$ cat config.mk
export PLATFORM = ihp-sg13g2
export DESIGN_NAME = ucsbece154b_icache
export DESIGN_NICKNAME = d
export VERILOG_FILES = /design/src/rtl/ucsbece154b_icache_pkg.sv /design/src/rtl/ucsbece154b_icache_fsm.sv /design/src/rtl/ucsbece154b_icache.sv
export SDC_FILE = /design/constraint.sdc
export NUM_CORES = 1
export LEC_CHECK = 0
export CAP_MARGIN = 20
export CORE_UTILIZATION = 45
export DETAILED_ROUTE_END_ITERATION = 10
export DONT_BUFFER_PORTS = 1
export PLACE_DENSITY = 0.63
export SLEW_MARGIN = 20
export SYNTH_ARGS = -nofsm -noshare
export SYNTH_HDL_FRONTEND = slang
export SYNTH_SLANG_ARGS = --single-unit
export TNS_END_PERCENT = 20
$ cat constraint.sdc
create_clock -name clk -period 1.9 [get_ports clk]
set_input_delay 0.19 -clock clk [delete_from_list [all_inputs] [get_ports clk]]
set_output_delay 0.19 -clock clk [all_outputs]
set_load 0.01 [all_outputs]
$ cat src/rtl/ucsbece154b_icache_pkg.sv
// Shared definitions for the direct-mapped instruction cache.
// Holds the FSM state encoding, default geometry and address-field width helpers.
// No logic of its own; imported by the cache top and its FSM.
package ucsbece154b_icache_pkg;

    typedef enum logic [1:0] {
        icache_idle   = 2'd0,
        icache_req    = 2'd1,
        icache_refill = 2'd2
    } icache_state_t;

    localparam int unsigned ICACHE_NUM_SETS       = 8;
    localparam int unsigned ICACHE_WORDS_PER_LINE = 4;
    localparam int unsigned ICACHE_ADDR_W         = 32;

    // Word-offset field width (selects a word within a line).
    function automatic int unsigned icache_offset_w(input int unsigned words_per_line);
        return $clog2(words_per_line);
    endfunction

    // Index field width (selects a line).
    function automatic int unsigned icache_index_w(input int unsigned num_sets);
        return $clog2(num_sets);
    endfunction

    // Tag is whatever remains above offset, index and the two byte bits.
    function automatic int unsigned icache_tag_w(input int unsigned num_sets,
                                                 input int unsigned words_per_line);
        return ICACHE_ADDR_W - $clog2(num_sets) - $clog2(words_per_line) - 2;
    endfunction

endpackage

$ cat src/rtl/ucsbece154b_icache_fsm.sv
// Miss-handling controller: IDLE -> REQ (one-cycle burst request) -> REFILL -> IDLE.
// Leaves IDLE the cycle after a miss; REQ lasts exactly one cycle; REFILL lasts until the last beat.
// Beats may arrive at any spacing; the controller simply waits in REFILL for each one.
module ucsbece154b_icache_fsm
    import ucsbece154b_icache_pkg::*;
#(
    parameter int unsigned WORDS_PER_LINE = ICACHE_WORDS_PER_LINE,
    localparam int unsigned CNT_W = icache_offset_w(WORDS_PER_LINE)
) (
    input  logic              clk,
    input  logic              reset,
    input  logic              read_enable_i,
    input  logic              hit_i,
    input  logic              mem_data_ready_i,
    input  logic              last_beat_i,
    output icache_state_t     state_o,
    output logic [CNT_W-1:0]  beat_cnt_o,
    output logic              mem_read_request_o,
    output logic              busy_o
);

    icache_state_t    state_q, state_d;
    logic [CNT_W-1:0] cnt_q, cnt_d;

    // State register and beat counter; reset abandons any refill in flight.
    always_ff @(posedge clk) begin
        if (reset) begin
            state_q <= icache_idle;
            cnt_q   <= '0;
        end else begin
            state_q <= state_d;
            cnt_q   <= cnt_d;
        end
    end

    // Next-state, counter update and the request pulse.
    always_comb begin
        state_d            = state_q;
        cnt_d              = cnt_q;
        mem_read_request_o = 1'b0;
        case (state_q)
            icache_idle: begin
                if (read_enable_i && !hit_i) state_d = icache_refill == icache_refill ? icache_req : icache_idle;
            end
            icache_req: begin
                mem_read_request_o = 1'b1;
                cnt_d              = '0;
                state_d            = icache_refill;
            end
            icache_refill: begin
                if (mem_data_ready_i) begin
                    // Counter wraps back to zero on the last beat.
                    cnt_d = cnt_q + 1'b1;
                    if (last_beat_i) state_d = icache_idle;
                end
            end
            default: state_d = icache_idle;
        endcase
    end

    assign state_o    = state_q;
    assign beat_cnt_o = cnt_q;
    assign busy_o     = (state_q != icache_idle);

endmodule

$ cat src/rtl/ucsbece154b_icache.sv
// Direct-mapped read-only instruction cache between fetch and a word-serial memory.
// Hit latency 0 cycles (combinational); miss penalty at least 2 + WORDS_PER_LINE cycles.
// Ready_o drops on a miss and stays low until the line is refilled; fetch stalls on !Ready_o.
module ucsbece154b_icache
    import ucsbece154b_icache_pkg::*;
#(
    parameter int unsigned NUM_SETS       = ICACHE_NUM_SETS,
    parameter int unsigned WORDS_PER_LINE = ICACHE_WORDS_PER_LINE
) (
    input  logic        clk,
    input  logic        reset,
    input  logic        ReadEnable_i,
    input  logic [31:0] ReadAddress_i,
    output logic [31:0] Instruction_o,
    output logic        Ready_o,
    output logic        Busy_o,
    output logic        MemReadRequest_o,
    output logic [31:0] MemReadAddress_o,
    input  logic        MemDataReady_i,
    input  logic [31:0] MemDataIn_i
);

    localparam int unsigned OFF_W  = icache_offset_w(WORDS_PER_LINE);
    localparam int unsigned IDX_W  = icache_index_w(NUM_SETS);
    localparam int unsigned TAG_W  = icache_tag_w(NUM_SETS, WORDS_PER_LINE);
    localparam int unsigned LINE_W = TAG_W + IDX_W;
    localparam logic [OFF_W-1:0] LAST_CNT = OFF_W'(WORDS_PER_LINE - 1);

    // Storage arrays: data and tags are don't-care until the valid bit is set.
    logic [NUM_SETS-1:0] valid_q, valid_d;
    logic [TAG_W-1:0]    tag_q  [NUM_SETS];
    logic [TAG_W-1:0]    tag_d  [NUM_SETS];
    logic [31:0]         data_q [NUM_SETS][WORDS_PER_LINE];
    logic [31:0]         data_d [NUM_SETS][WORDS_PER_LINE];
    logic [LINE_W-1:0]   line_addr_q, line_addr_d;

    icache_state_t      state;
    logic [OFF_W-1:0]   beat_cnt;
    logic               hit;
    logic               last_beat;
    logic               unused_addr_bits;

    logic [OFF_W-1:0]   req_off;
    logic [IDX_W-1:0]   req_idx;
    logic [TAG_W-1:0]   req_tag;
    logic [IDX_W-1:0]   fill_idx;
    logic [TAG_W-1:0]   fill_tag;

    assign req_off  = ReadAddress_i[OFF_W+1:2];
    assign req_idx  = ReadAddress_i[OFF_W+IDX_W+1:OFF_W+2];
    assign req_tag  = ReadAddress_i[31:OFF_W+IDX_W+2];
    assign fill_idx = line_addr_q[IDX_W-1:0];
    assign fill_tag = line_addr_q[LINE_W-1:IDX_W];
    // Byte-within-word bits play no part in an instruction fetch.
    assign unused_addr_bits = ^ReadAddress_i[1:0];

    assign hit       = ReadEnable_i && (state == icache_idle) && valid_q[req_idx]
                       && (tag_q[req_idx] == req_tag);
    assign last_beat = (state == icache_refill) && MemDataReady_i && (beat_cnt == LAST_CNT);

    assign Ready_o          = hit;
    assign Instruction_o    = hit ? data_q[req_idx][req_off] : 32'd0;
    assign MemReadAddress_o = {line_addr_q, {(OFF_W+2){1'b0}}};

    ucsbece154b_icache_fsm #(
        .WORDS_PER_LINE (WORDS_PER_LINE)
    ) u_fsm (
        .clk                (clk),
        .reset              (reset),
        .read_enable_i      (ReadEnable_i),
        .hit_i              (hit),
        .mem_data_ready_i   (MemDataReady_i),
        .last_beat_i        (last_beat),
        .state_o            (state),
        .beat_cnt_o         (beat_cnt),
        .mem_read_request_o (MemReadRequest_o),
        .busy_o             (Busy_o)
    );

    // Miss-address latch and refill writes into the array being filled.
    always_comb begin
        valid_d     = valid_q;
        tag_d       = tag_q;
        data_d      = data_q;
        line_addr_d = line_addr_q;
        if ((state == icache_idle) && ReadEnable_i && !hit) begin
            line_addr_d = ReadAddress_i[31:OFF_W+2];
        end
        if ((state == icache_refill) && MemDataReady_i) begin
            data_d[fill_idx][beat_cnt] = MemDataIn_i;
            if (last_beat) begin
                tag_d[fill_idx]   = fill_tag;
                valid_d[fill_idx] = 1'b1;
            end
        end
    end

    // Valid bits and the burst address reset; a partial line never becomes valid.
    always_ff @(posedge clk) begin
        if (reset) begin
            valid_q     <= '0;
            line_addr_q <= '0;
        end else begin
            valid_q     <= valid_d;
            line_addr_q <= line_addr_d;
        end
    end

    // Tag and data arrays carry no reset; they are qualified by the valid bits.
    always_ff @(posedge clk) begin
        tag_q  <= tag_d;
        data_q <= data_d;
    end

endmodule

== After elaboration in Yosys (flattened, before gate mapping) ==
Cells that the tools add are included.
Storage, ports and cells
  flip-flop bits (word level): 1264
  output and inout port bits: 67
  word-level logic and storage cells: 112
Cells by class
  add/subtract/negate cells: 1
  order comparisons: 9
  equality and inequality tests: 7
  multiplexer cells: 29
  bitwise logic cells: 5
  reductions and logical operators: 17
Operators with widths (number)
  1024-bit bitwise mux: 1
  128-bit binary-select mux with 3-bit select: 1
  128-bit demux with 3-bit select: 1
  128-bit 2-to-1 mux: 3
  200-bit bitwise mux: 1
  32-bit 2-to-1 mux: 4
  25-bit binary-select mux with 3-bit select: 1
  25-bit demux with 3-bit select: 1
  25-bit 2-to-1 mux: 3
  32-bit binary-select mux with 2-bit select: 1
  32-bit demux with 2-bit select: 1
  25-bit equality test: 1
  1-bit logical AND: 10
  4-bit greater-or-equal comparator (second input constant): 2
  3-bit by 4-bit less-than comparator with 1-bit output (second input constant): 2
  2-bit 2-to-1 mux: 4
  3-bit inverter with 4-bit output: 2
  8-bit bitwise OR: 1
  3-bit greater-or-equal comparator (second input constant): 2
  2-bit inverter with 3-bit output: 2
  2-bit one-hot mux with 3 select lines: 1
  2-bit equality test (second input constant): 2
  4-bit by 1-bit less-than comparator with 1-bit output (second input constant): 1
  2-bit inequality test (second input constant): 2
  other kinds (14): 18

== Depth between registers and ports, before layout ==
Gate-level depths: netlist (run 1).
  depth in word-level cells: 10
  mapped depth: 12
  gate-level depth less buffers: 7

== Modules after synthesis ==
A second synthesis (run 1) with hierarchy kept.
Unflattened totals
  cells, all modules: 3628
  area total of the unflattened synthesis: 105953.7 µm²
By module, submodules not included
  ucsbece154b_icache: times used 1, cells each 3601, area each 105536.4 µm², seq. area each 61725.9 µm²
  ucsbece154b_icache_fsm: times used 1, cells each 27, area each 417.3 µm², seq. area each 196.0 µm²

== Least setup slack after synthesis (run 1) ==
OpenSTA, ideal clock, no wires.
  path type: input -> output
  start point: input port ReadAddress_i[6]
  end point: output port Instruction_o[10]
  arrival time: 1.494 ns
  data required time: 1.710 ns
  slack: 0.216 ns
  stages on the path: 12
  path buffers: 5
  cells stage by stage: buf_8 -> buf_16 -> buf_16 -> mux2_1 -> mux4_1 -> xnor2_1 -> nand4_1 -> nor4_2 -> nand2_1 -> buf_2 -> buf_4 -> nor2_1
On the way
  longest elaborated chain between the ends: 8
RTL lines
  from (decl): line ucsbece154b_icache.sv:13  | input logic [31:0] ReadAddress_i,
  3-bit inverter with 4-bit output (not written as such): line ucsbece154b_icache.sv:58, ucsbece154b_icache.sv:62
  128-bit binary-select mux with 3-bit select: line ucsbece154b_icache.sv:62  | assign Instruction_o = hit ? data_q[req_idx][req_off] : 32'd0;
  128-bit 2-to-1 mux (not written as such) (2 in series): line ucsbece154b_icache.sv:62
  32-bit binary-select mux with 2-bit select: line ucsbece154b_icache.sv:62
  32-bit 2-to-1 mux (not written as such) (2 in series): line ucsbece154b_icache.sv:62
  32-bit 2-to-1 mux *: line ucsbece154b_icache.sv:62
  to (decl): line ucsbece154b_icache.sv:14  | output logic [31:0] Instruction_o,
Every way passes the cells marked *; elsewhere a longest branch is shown, timed or not. The select of a mux whose other input is x is not followed.

== Worst setup path in the final report (run 1) ==
  start point: register tag_q[114] (netlist name)
  end point: output port Instruction_o[25]
On the way
  longest elaborated chain between the ends: 6
RTL lines
  from (decl): line ucsbece154b_icache.sv:31  | logic [TAG_W-1:0] tag_q [NUM_SETS];
  from (signal assigned): line ucsbece154b_icache.sv:111  | tag_q <= tag_d;
  25-bit binary-select mux with 3-bit select: line ucsbece154b_icache.sv:58  | && (tag_q[req_idx] == req_tag);
  25-bit 2-to-1 mux (not written as such) (2 in series): line ucsbece154b_icache.sv:58
  25-bit equality test: line ucsbece154b_icache.sv:58
  1-bit logical AND: line ucsbece154b_icache.sv:58
  32-bit 2-to-1 mux: line ucsbece154b_icache.sv:62
Every way passes these cells. The select of a mux whose other input is x is not followed.

==> impl_metrics.env, run 1 <==
export IMPL_outcome="finished with violations"
export IMPL_violations="fanout limit, setup timing"
export IMPL_critPathKind="reg2out"
export IMPL_cts_buffer_depth=4
export IMPL_peakVddDrop_mv=19.1
export IMPL_drv_slew=0
export IMPL_synthCells=3641
export IMPL_chipHeight_um=520
export IMPL_layout_common_cells="1,302 x mux2_1, 1,264 x dfrbpq_1, 1,264 x tiehi, 364 x mux4_1, 292 x buf_1"
export IMPL_critical_path_top_delay_family="simple AND/OR/NAND/NOR gates"
export IMPL_pwr_share_comb=0.039
export IMPL_tns_ps=-11020
export IMPL_crit_chain="mux4_1 > mux2_1 > xnor2_1 > nand4_1 > nor4_2 > buf_2 > nand2_2 > buf_8 > buf_8 > nor2_1 > buf_2"
export IMPL_drv_fanout=1
export IMPL_max_freq_mhz=440
export IMPL_netlist_area_um2=106000
export IMPL_finalSetupViolCount=33
export IMPL_fin_ws_ps=-372
export IMPL_crit_path_end_kind="primary output"
export IMPL_pre_cts_ws_ps=-961
export IMPL_nNetsFinal=5321
export IMPL_synthMuxAreaShare=0.354
export IMPL_synth_area_top_cells="dfrbpq_1 58%, mux2_1 22%, mux4_1 13%"
export IMPL_max_slew_margin_rel=0.636
export IMPL_period_share=1.20
export IMPL_power_internal_mw=54.8
export IMPL_root_buffer="buf_16"
export IMPL_fillCellCount=11429
export IMPL_grt_start_max_net_pins=325
export IMPL_syn_area_per_cell_um2=29.1
export IMPL_power_total_mw=64.2
export IMPL_worst_pin_slew_ps=914
export IMPL_drc=0
export IMPL_ys_warn_count=1
export IMPL_cp_slowest_cell="nand4_1"
export IMPL_power_frac_clock=0.377
export IMPL_layout_cells_non_filler=5254
export IMPL_yosysSeqAreaShare=0.585
export IMPL_grt_remaining_overflow=0
export IMPL_yosys_area_top_type="dfrbpq_1"
export IMPL_via_count=31671
export IMPL_synth_simple_area_share=0.0169
export IMPL_tapCellCount=0
export IMPL_synth_xor_area_frac=0.00343
export IMPL_worstPathArrival_ps=2080
export IMPL_clkTransAtPathRegs_ps=20
export IMPL_htree_levels=5
export IMPL_wl_metal4_um=1610
export IMPL_leakage_nw=7520
export IMPL_p_sw_mw=9.39
export IMPL_clkSinkCount=1264
export IMPL_avgRoutedWirePerCell_um=39.0
export IMPL_wl_metal3_um=97800
export IMPL_critPathBufInv=4
export IMPL_utilization=0.545
export IMPL_cts_made_buffers=207
export IMPL_worst_setup_path_start_kind="register"
export IMPL_synth_compound_area_frac=0.00338
export IMPL_crit_required_ps=1710
export IMPL_post_drt_via_cell_ratio=6.03
export IMPL_grt_pass1_vias=34767
export IMPL_grt_util_all_layers=0.0930
export IMPL_placedCellCount=4804
export IMPL_area_growth_pct=19.7
export IMPL_max_stage_delay_ps=260
export IMPL_period_minus_slack_ps=2270
export IMPL_synth_comb_area_leader="multiplexers"
export IMPL_metal2_length_um=105000
export IMPL_skew_ps=8.87
export IMPL_reg2reg_slack_ps=80
export IMPL_final_hold_violation_count=0
export IMPL_hpwlAfterDp_um=127000
export IMPL_totalWireLength_um=205000
export IMPL_die_area_um2=270000
export IMPL_gp_congestion=0.472
export IMPL_grt_pass1_wl_um=288000
export IMPL_power_density_nw_per_um2=506
export IMPL_port_buffers=0
export IMPL_path_max_fanout=8
export IMPL_layout_commonest_cell="mux2_1"
export IMPL_cts_tree="built"
export IMPL_antenna_left=0
export IMPL_rsz0062_at_grt="yes"
export IMPL_hold_class="in2reg"
export IMPL_initial_utilization=0.455
export IMPL_seq_power_share=0.584
export IMPL_clk_latency_ps=420
export IMPL_firstDrtPassIters=4
export IMPL_cap_violations=0
export IMPL_boundaryPins=135
export IMPL_layout_drive_gt1_share=0.0859
export IMPL_synth_top_area_frac=0.585
export IMPL_p_sw_frac=0.146
export IMPL_dieWidth_um=520
export IMPL_antenna_found_initial=0
export IMPL_synth_seq_cells=1264
export IMPL_ys_types=25
export IMPL_drt_iter0_markers=1072
export IMPL_core_region_area_um2=233000
export IMPL_core_rowCount=127
## sequential cells by signal (all words and copies together), names as in the netlist
| signal | flops |
|---|---|
| u_fsm.state_o | 2 |
| valid_q | 8 |
| tag_q | 200 |
| line_addr_q | 28 |
| data_q | 1024 |
| u_fsm.beat_cnt_o | 2 |
## metal layers
| metal | track usage | part of all wire | vias to the layer above |
|---|---|---|---|
| Metal5 | 0 | 0 | - |
| Metal3 | 0.164 | 0.48 | 210 |
| Metal1 | - | - | 16721 |
| Metal2 | 0.210 | 0.51 | 14740 |
| Metal4 | 0.000548 | 0.0079 | 0 |
## path summary, 6_finish.rpt
check / endpoint / startpoint / cells past startpoint
worst max-delay path: Instruction_o[25] / tag_q[114] / 11
worst min-delay path: u_fsm.state_o[1] / MemDataReady_i / 4
worst max register to register: line_addr_q[13] / tag_q[151] / 12
worst min register to register: valid_q[0] / valid_q[0] / 2
## per-stage QoR
stage / hold slack (ps) / area, um2
final: 109 / 127000
after detailed placement: 295 / 115000
after global routing: 33.6 / 127000
after global placement: 291 / 115000
after CTS: 14.3 / 125000
after floorplan: 282 / 115000
## cell families after synthesis
family                    Yosys count
and+or+nand+nor                   210
muxes                            1666
DFF                              1264
xor gates and xnor gates           25
buffers and inverters             436
other                               2
AOI/OAI and AO/OA                  38
## layout make-up
cell class / instances / area [um2] / share of cell area
sequential: 1264 / 61900 / 0.489
multi-input combinational: 1939 / 40100 / 0.316
clock buffer: 209 / 9480 / 0.0748
timing repair buffer: 571 / 6060 / 0.0478
antenna: 1 / 5.44 / 0.0000429
inverter: 2 / 10.9 / 0.0000859
tie: 1268 / 9200 / 0.0726
## what timing repair did
action,4_1_cts,5_1_grt
cloned,0,0
endpoints found under the hold margin,1064,0
hold buffers,60,0
setup buffers,3,3
resized for setup,13,19
pin swaps,4,8
endpoints found under the setup margin,60,84
## synth_stat cells
| master | count |
|---|---|
| xnor2_1 | 24 |
| nand3b_1 | 2 |
| xor2_1 | 1 |
| nor2_1 | 80 |
| inv_1 | 2 |
| a21oi_1 | 35 |
| buf_2 | 140 |
| dfrbpq_1 | 1264 |
| buf_8 | 9 |
| nand2_1 | 7 |
| tielo | 1 |
| buf_16 | 5 |
| nand2b_1 | 6 |
| a21oi_2 | 1 |
| buf_1 | 255 |
| nand3_1 | 7 |
| nor4_2 | 2 |
| mux2_1 | 1302 |
| buf_4 | 25 |
| mux4_1 | 364 |
| nand4_1 | 7 |
| a21o_1 | 2 |
| or2_1 | 4 |
| nor2b_1 | 95 |
| tiehi | 1 |
## worst min-delay path, cell delays in order
cell and delay (ps):
nor2b_1 70, nand4_1 70, a21oi_1 70, nor2_1 50
## power groups by stage
stage	Sequential (mW)	Combinational (mW)	Clock [mW]
after floorplan	37.6	2.30	0
after global placement	37.7	2.23	0
after detailed placement	37.8	2.24	0
after CTS	37.5	2.57	24.3
after global routing	37.5	2.99	25.3
final	37.5	2.50	24.2
No activity file was read; power rests on OpenSTA's default activity.
==> run 2: changes to the inputs <==
Settings changed: CORE_UTILIZATION 45 to 35, PLACE_DENSITY 0.63 to 0.52.
==> run 2 against run 1 <==
  * The flow still finishes with violations (fanout limit, setup timing)
  * Clock skew up 0.86 ps
  * Sequential share of layout area decreased by 0.43 points
  * Global-route usage down 1.5 points
  * Core utilization decreased by 12 points
  * Final cell count is 1.8% higher
  * Die area grew 27%
  * Clock-buffer cell count unchanged
  * Worst setup slack worse by 45 ps
  * First-iteration DRC count is 0.65% higher
  * Register-to-register slack about the same
  * Via count increased by 0.40%
  * Worst hold slack got worse by 50 ps
  * Largest power group unchanged
  * Highest routed layer unchanged
==> impl_metrics.env, run 2 (same netlist as run 1, synthesis figures left out) <==
export IMPL_clkTransAtPathRegs_ps=30
export IMPL_root_buffer="buf_16"
export IMPL_metal2_length_um=114000
export IMPL_layout_drive_gt1_share=0.0935
export IMPL_nNetsFinal=5415
export IMPL_crit_chain="buf_16 > buf_1 > buf_1 > mux4_1 > mux4_1 > nor2b_1 > a21oi_1 > buf_8 > nor2_2 > buf_2"
export IMPL_rsz0062_at_grt="yes"
export IMPL_clk_latency_ps=430
export IMPL_port_buffers=0
export IMPL_grt_remaining_overflow=0
export IMPL_boundaryPins=135
export IMPL_post_drt_via_cell_ratio=5.95
export IMPL_drv_slew=0
export IMPL_critPathKind="in2out"
export IMPL_min_from="ReadAddress_i[4]"
export IMPL_tapCellCount=0
export IMPL_finalSetupViolCount=33
export IMPL_tns_ps=-12170
export IMPL_final_hold_violation_count=0
export IMPL_drc=0
export IMPL_power_density_nw_per_um2=505
export IMPL_hold_end="line_addr_q[0]"
export IMPL_cap_violations=0
export IMPL_area_growth_pct=20.8
export IMPL_grt_util_all_layers=0.0783
export IMPL_layout_common_cells="1,302 x mux2_1, 1,264 x tiehi, 1,262 x dfrbpq_1, 364 x mux4_1, 332 x buf_1"
export IMPL_crit_required_ps=1710
export IMPL_wl_metal3_um=109000
export IMPL_rr_startpoint="tag_q[121]"
export IMPL_period_share=1.22
export IMPL_reg2reg_slack_ps=80
export IMPL_totalWireLength_um=224000
export IMPL_crit_path_end_kind="primary output"
export IMPL_grt_start_max_net_pins=127
export IMPL_antenna_left=0
export IMPL_max_stage_delay_ps=500
export IMPL_peakVddDrop_mv=6.84
export IMPL_worstPathArrival_ps=2130
export IMPL_largest_register_ffs=1024
export IMPL_period_minus_slack_ps=2320
export IMPL_hpwlAfterDp_um=135000
export IMPL_antenna_found_initial=3
export IMPL_grt_pass1_vias=34626
export IMPL_core_region_area_um2=301000
export IMPL_whs_path_depth=2
export IMPL_hold_class="in2reg"
export IMPL_outcome="finished with violations"
export IMPL_path_max_fanout=53
export IMPL_initial_utilization=0.351
export IMPL_die_area_um2=342000
export IMPL_cp_slowest_cell="buf_1"
export IMPL_worst_setup_path_start_kind="input port"
export IMPL_htree_levels=5
export IMPL_drv_fanout=1
export IMPL_grt_pass1_wl_um=302000
export IMPL_power_total_mw=64.6
export IMPL_violations="fanout limit, setup timing"
export IMPL_antennaDiodeCount=0
export IMPL_drt_iter0_markers=1079
export IMPL_avgRoutedWirePerCell_um=41.9
export IMPL_skew_ps=9.73
export IMPL_clkSinkCount=1264
export IMPL_layout_commonest_cell="mux2_1"
export IMPL_wl_metal4_um=1190
export IMPL_reg_top3="data_q: 1024 flops, tag_q: 200 flops, line_addr_q: 28 flops"
export IMPL_reg2regPathDepth=11
export IMPL_worstReg2RegEnd="line_addr_q[27]"
export IMPL_firstDrtPassIters=4
export IMPL_leakage_nw=11700
export IMPL_dieWidth_um=585
export IMPL_worst_pin_slew_ps=552
export IMPL_gp_congestion=0.467
export IMPL_cts_buffer_depth=4
export IMPL_max_freq_mhz=432
export IMPL_cts_tree="built"
export IMPL_chipHeight_um=585
export IMPL_largest_register="data_q"
export IMPL_fin_ws_ps=-417
export IMPL_via_count=31799
export IMPL_max_slew_margin_rel=0.780
export IMPL_core_rowCount=145
export IMPL_cts_made_buffers=207
run 2: worst max-delay path: cells and delay by family:
| kind | cells | cell delay [ps] |
|---|---|---|
| buffers and inverters | 5 | 1100 |
| muxes | 2 | 550 |
| AOI/OAI and AO/OA | 1 | 120 |
| and+or+nand+nor | 2 | 130 |
run 2: cell type report:
cell class | count | area [um2]
Fill cell | 16928 | 173000
Sequential cell | 1264 | 61900
Multi-Input combinational cell | 1939 | 40100
Clock buffer | 209 | 9480
Tie cell | 1268 | 9200
Timing Repair Buffer | 665 | 7200
Inverter | 2 | 10.9
run 2: stage by stage:
step | cell area (um2) | utilization | std cells | setup slack [ps] | hold slack (ps)
finish | 128000 | 0.425 | 5347 | -417 | 59.0
global route | 128000 | 0.425 | 5347 | -783 | 147
CTS | 126000 | 0.417 | 5097 | -640 | 170
detailed placement | 115000 | 0.382 | 4822 | -1290 | 295
global placement | 115000 | 0.382 | 4820 | -1130 | 293
floorplan | 115000 | - | 4907 | 216 | 282
run 2: routing by layer:
metal,up-vias,share of wire,global-route usage
Metal5,-,0,0
Metal4,0,0.0053,0
Metal3,121,0.49,0.142
Metal2,14733,0.51,0.174
Metal1,16945,-,-
run 2: power by group:
group	total [mW]	internal, mW	switching, mW
clock	24.4	16.0	8.39
sequential	37.5	37.2	0.293
combinational	2.77	1.63	1.13
total	64.6	54.8	9.81
run 2: repair_timing:
item,in CTS,in global routing
gates cloned,3,0
pin swaps,7,9
setup buffers,3,3
hold buffers,60,0
endpoints found under the hold margin,1064,0
endpoints found under the setup margin,62,172
gates resized for setup,20,70
run 2: worst max-delay path by stage:
stage,startpoint,cells after the start,slack [ps],endpoint
after global placement,ReadAddress_i[5],10,-1130,Instruction_o[20]
after floorplan,ReadAddress_i[6],12,220,Instruction_o[10]
final,ReadAddress_i[5],10,-420,Instruction_o[25]
after detailed placement,ReadAddress_i[6],12,-1290,Instruction_o[26]
after CTS,tag_q[29],13,-640,Instruction_o[20]
after global routing,tag_q[21],12,-780,Instruction_o[20]
==> run 3: changes to the inputs <==
--- a/config.mk
+++ b/config.mk
@@ -11,4 +11,5 @@
 export DONT_BUFFER_PORTS = 1
 export PLACE_DENSITY = 0.52
+export SKIP_LAST_GASP = 1
 export SLEW_MARGIN = 20
 export SYNTH_ARGS = -nofsm -noshare
==> constraint.sdc (replaced) <==
create_clock -name clk -period 1.9 [get_ports clk]
set_input_delay 0.285 -clock clk [delete_from_list [all_inputs] [get_ports clk]]
set_output_delay 0.285 -clock clk [all_outputs]
set_load 0.01 [all_outputs]
==> run 3 against run 2 <==
  * The flow still finishes with violations (fanout limit, setup timing)
  * Critical endpoint is now Instruction_o[26]
  * Via count up 0.24%
  * Power down 0.20%
  * Clock power about the same
  * Sequential share of layout area about the same
  * Clock-buffer cell count unchanged
  * Global-route usage about the same
==> impl_metrics.env, run 3 (same netlist as run 1, synthesis figures left out) <==
export IMPL_p_sw_frac=0.150
export IMPL_gp_congestion=0.469
export IMPL_grt_pass1_wl_um=302000
export IMPL_tapCellCount=0
export IMPL_clk_latency_ps=440
export IMPL_final_area_um2=128000
export IMPL_max_slew_margin_rel=0.657
export IMPL_nNetsFinal=5405
export IMPL_clkTransAtPathRegs_ps=30
export IMPL_largest_register_ffs=1024
export IMPL_rsz0062_at_grt="yes"
export IMPL_skew_ps=10.5
export IMPL_crit_required_ps=1620
export IMPL_initial_utilization=0.351
export IMPL_layout_cells_non_filler=5337
export IMPL_layout_commonest_cell="mux2_1"
export IMPL_totalWireLength_um=219000
export IMPL_outcome="finished with violations"
export IMPL_grt_pass1_vias=35030
export IMPL_worstPathArrival_ps=2880
export IMPL_grt_start_max_net_pins=325
export IMPL_chipHeight_um=585
export IMPL_worst_setup_path_start_kind="input port"
export IMPL_cts_made_buffers=207
export IMPL_violations="fanout limit, setup timing"
export IMPL_path_max_fanout=15
export IMPL_layout_drive_gt1_share=0.0884
export IMPL_firstDrtPassIters=5
export IMPL_boundaryPins=135
export IMPL_fin_ws_ps=-1260
export IMPL_finalSetupViolCount=70
export IMPL_reg_top3="data_q: 1024 flops, tag_q: 200 flops, line_addr_q: 28 flops"
export IMPL_leakage_nw=11700
export IMPL_period_minus_slack_ps=3160
export IMPL_cts_buffer_depth=4
export IMPL_power_internal_mw=54.8
export IMPL_clkSinkCount=1264
export IMPL_max_freq_mhz=316
export IMPL_worst_pin_slew_ps=861
export IMPL_layout_common_cells="1,302 x mux2_1, 1,264 x dfrbpq_1, 1,264 x tiehi, 364 x mux4_1, 359 x buf_1"
export IMPL_drt_iter0_markers=1067
export IMPL_drv_slew=0
export IMPL_htree_levels=5
export IMPL_power_density_nw_per_um2=505
export IMPL_antennaDiodeCount=0
export IMPL_regArea_um2=61900
export IMPL_post_drt_via_cell_ratio=5.97
export IMPL_critPathKind="in2out"
export IMPL_hpwlAfterDp_um=133000
export IMPL_fillCellCount=16970
export IMPL_largest_register="data_q"
export IMPL_peakVddDrop_mv=7.29
export IMPL_dieWidth_um=585
export IMPL_drv_fanout=1
export IMPL_port_buffers=0
export IMPL_period_share=1.67
export IMPL_reg2reg_slack_ps=-10
export IMPL_multi_input_area_um2=40100
export IMPL_tns_ps=-49120
export IMPL_area_growth_pct=20.7
export IMPL_antenna_found_initial=3
export IMPL_final_hold_violation_count=0
export IMPL_die_area_um2=342000
export IMPL_drc=0
export IMPL_dpl_cell_area_um2=115000
export IMPL_placedCellCount=4843
export IMPL_via_count=31875
export IMPL_antenna_left=0
export IMPL_avgRoutedWirePerCell_um=41.0
export IMPL_core_region_area_um2=301000
export IMPL_grt_remaining_overflow=0
export IMPL_root_buffer="buf_16"
export IMPL_hold_class="in2reg"
export IMPL_seq_power_share=0.581
export IMPL_grt_util_all_layers=0.0781
export IMPL_cts_tree="built"
export IMPL_utilization=0.424
export IMPL_crit_path_end_kind="primary output"
export IMPL_cap_violations=0
export IMPL_p_sw_mw=9.68
export IMPL_power_frac_clock=0.378
export IMPL_pwr_share_comb=0.041
export IMPL_core_rowCount=145
-- run 3: repair_timing --
action | CTS | global route
hold endpoints to repair | 1056 | 0
endpoints found under the setup margin | 70 | 83
pin swaps | 6 | 4
cloned | 0 | 0
resized for setup | 14 | 30
hold buffers | 61 | 0
setup buffers | 3 | 1
-- run 3: path summary, 6_finish.rpt --
path / from / to / depth (start not counted)
min reg2reg: valid_q[5] / valid_q[5] / 2
min: MemDataReady_i / u_fsm.state_o[1] / 4
max: ReadAddress_i[5] / Instruction_o[26] / 12
max reg2reg: u_fsm.state_o[0] / data_q[26] / 9
-- run 3: power by group through the flow --
stage                     Sequential [mW]  Clock, mW  Combinational, mW
after global placement               37.8          0               2.31
final                                37.5       24.4               2.65
after floorplan                      37.6          0               2.30
after detailed placement             37.8          0               2.44
after CTS                            37.5       24.6               2.74
after global routing                 37.5       25.6               3.11
-- run 3: per-stage QoR --
step	hold slack (ps)	total power, mW	worst slack, ps
2_1_floorplan	282	39.9	26.0
3_3_place_gp	291	40.1	-1430
3_5_place_dp	296	40.2	-1650
4_1_cts	63.1	64.8	-1050
5_1_grt	106	66.2	-1740
6_report	179	64.5	-1260
-- run 3: routing by layer --
| layer | vias up | wire, um | global-route usage |
|---|---|---|---|
| Metal1 | 16931 | - | - |
| Metal2 | 14801 | 111000 | 0.174 |
| Metal3 | 141 | 107000 | 0.141 |
| Metal4 | 2 | 1040 | 0 |
| Metal5 | - | 14 | 0 |
-- run 3: layout make-up --
| type | count | share of cell area |
|---|---|---|
| clock buffers | 209 | 0.0742 |
| inverters | 2 | 0.0000852 |
| multi-input cells | 1939 | 0.314 |
| flip-flops and latches | 1264 | 0.485 |
| tie cells | 1268 | 0.0720 |
| repair buffers | 655 | 0.0550 |
-- run 3: critical path: stages --
cell and delay, ps:
buf_16 60, buf_1 310, buf_1 360, buf_1 430, buf_1 430, mux4_1 350, mux4_1 260, nor2b_1 100
a21oi_1 60, buf_2 100, nor2_2 50, buf_8 70
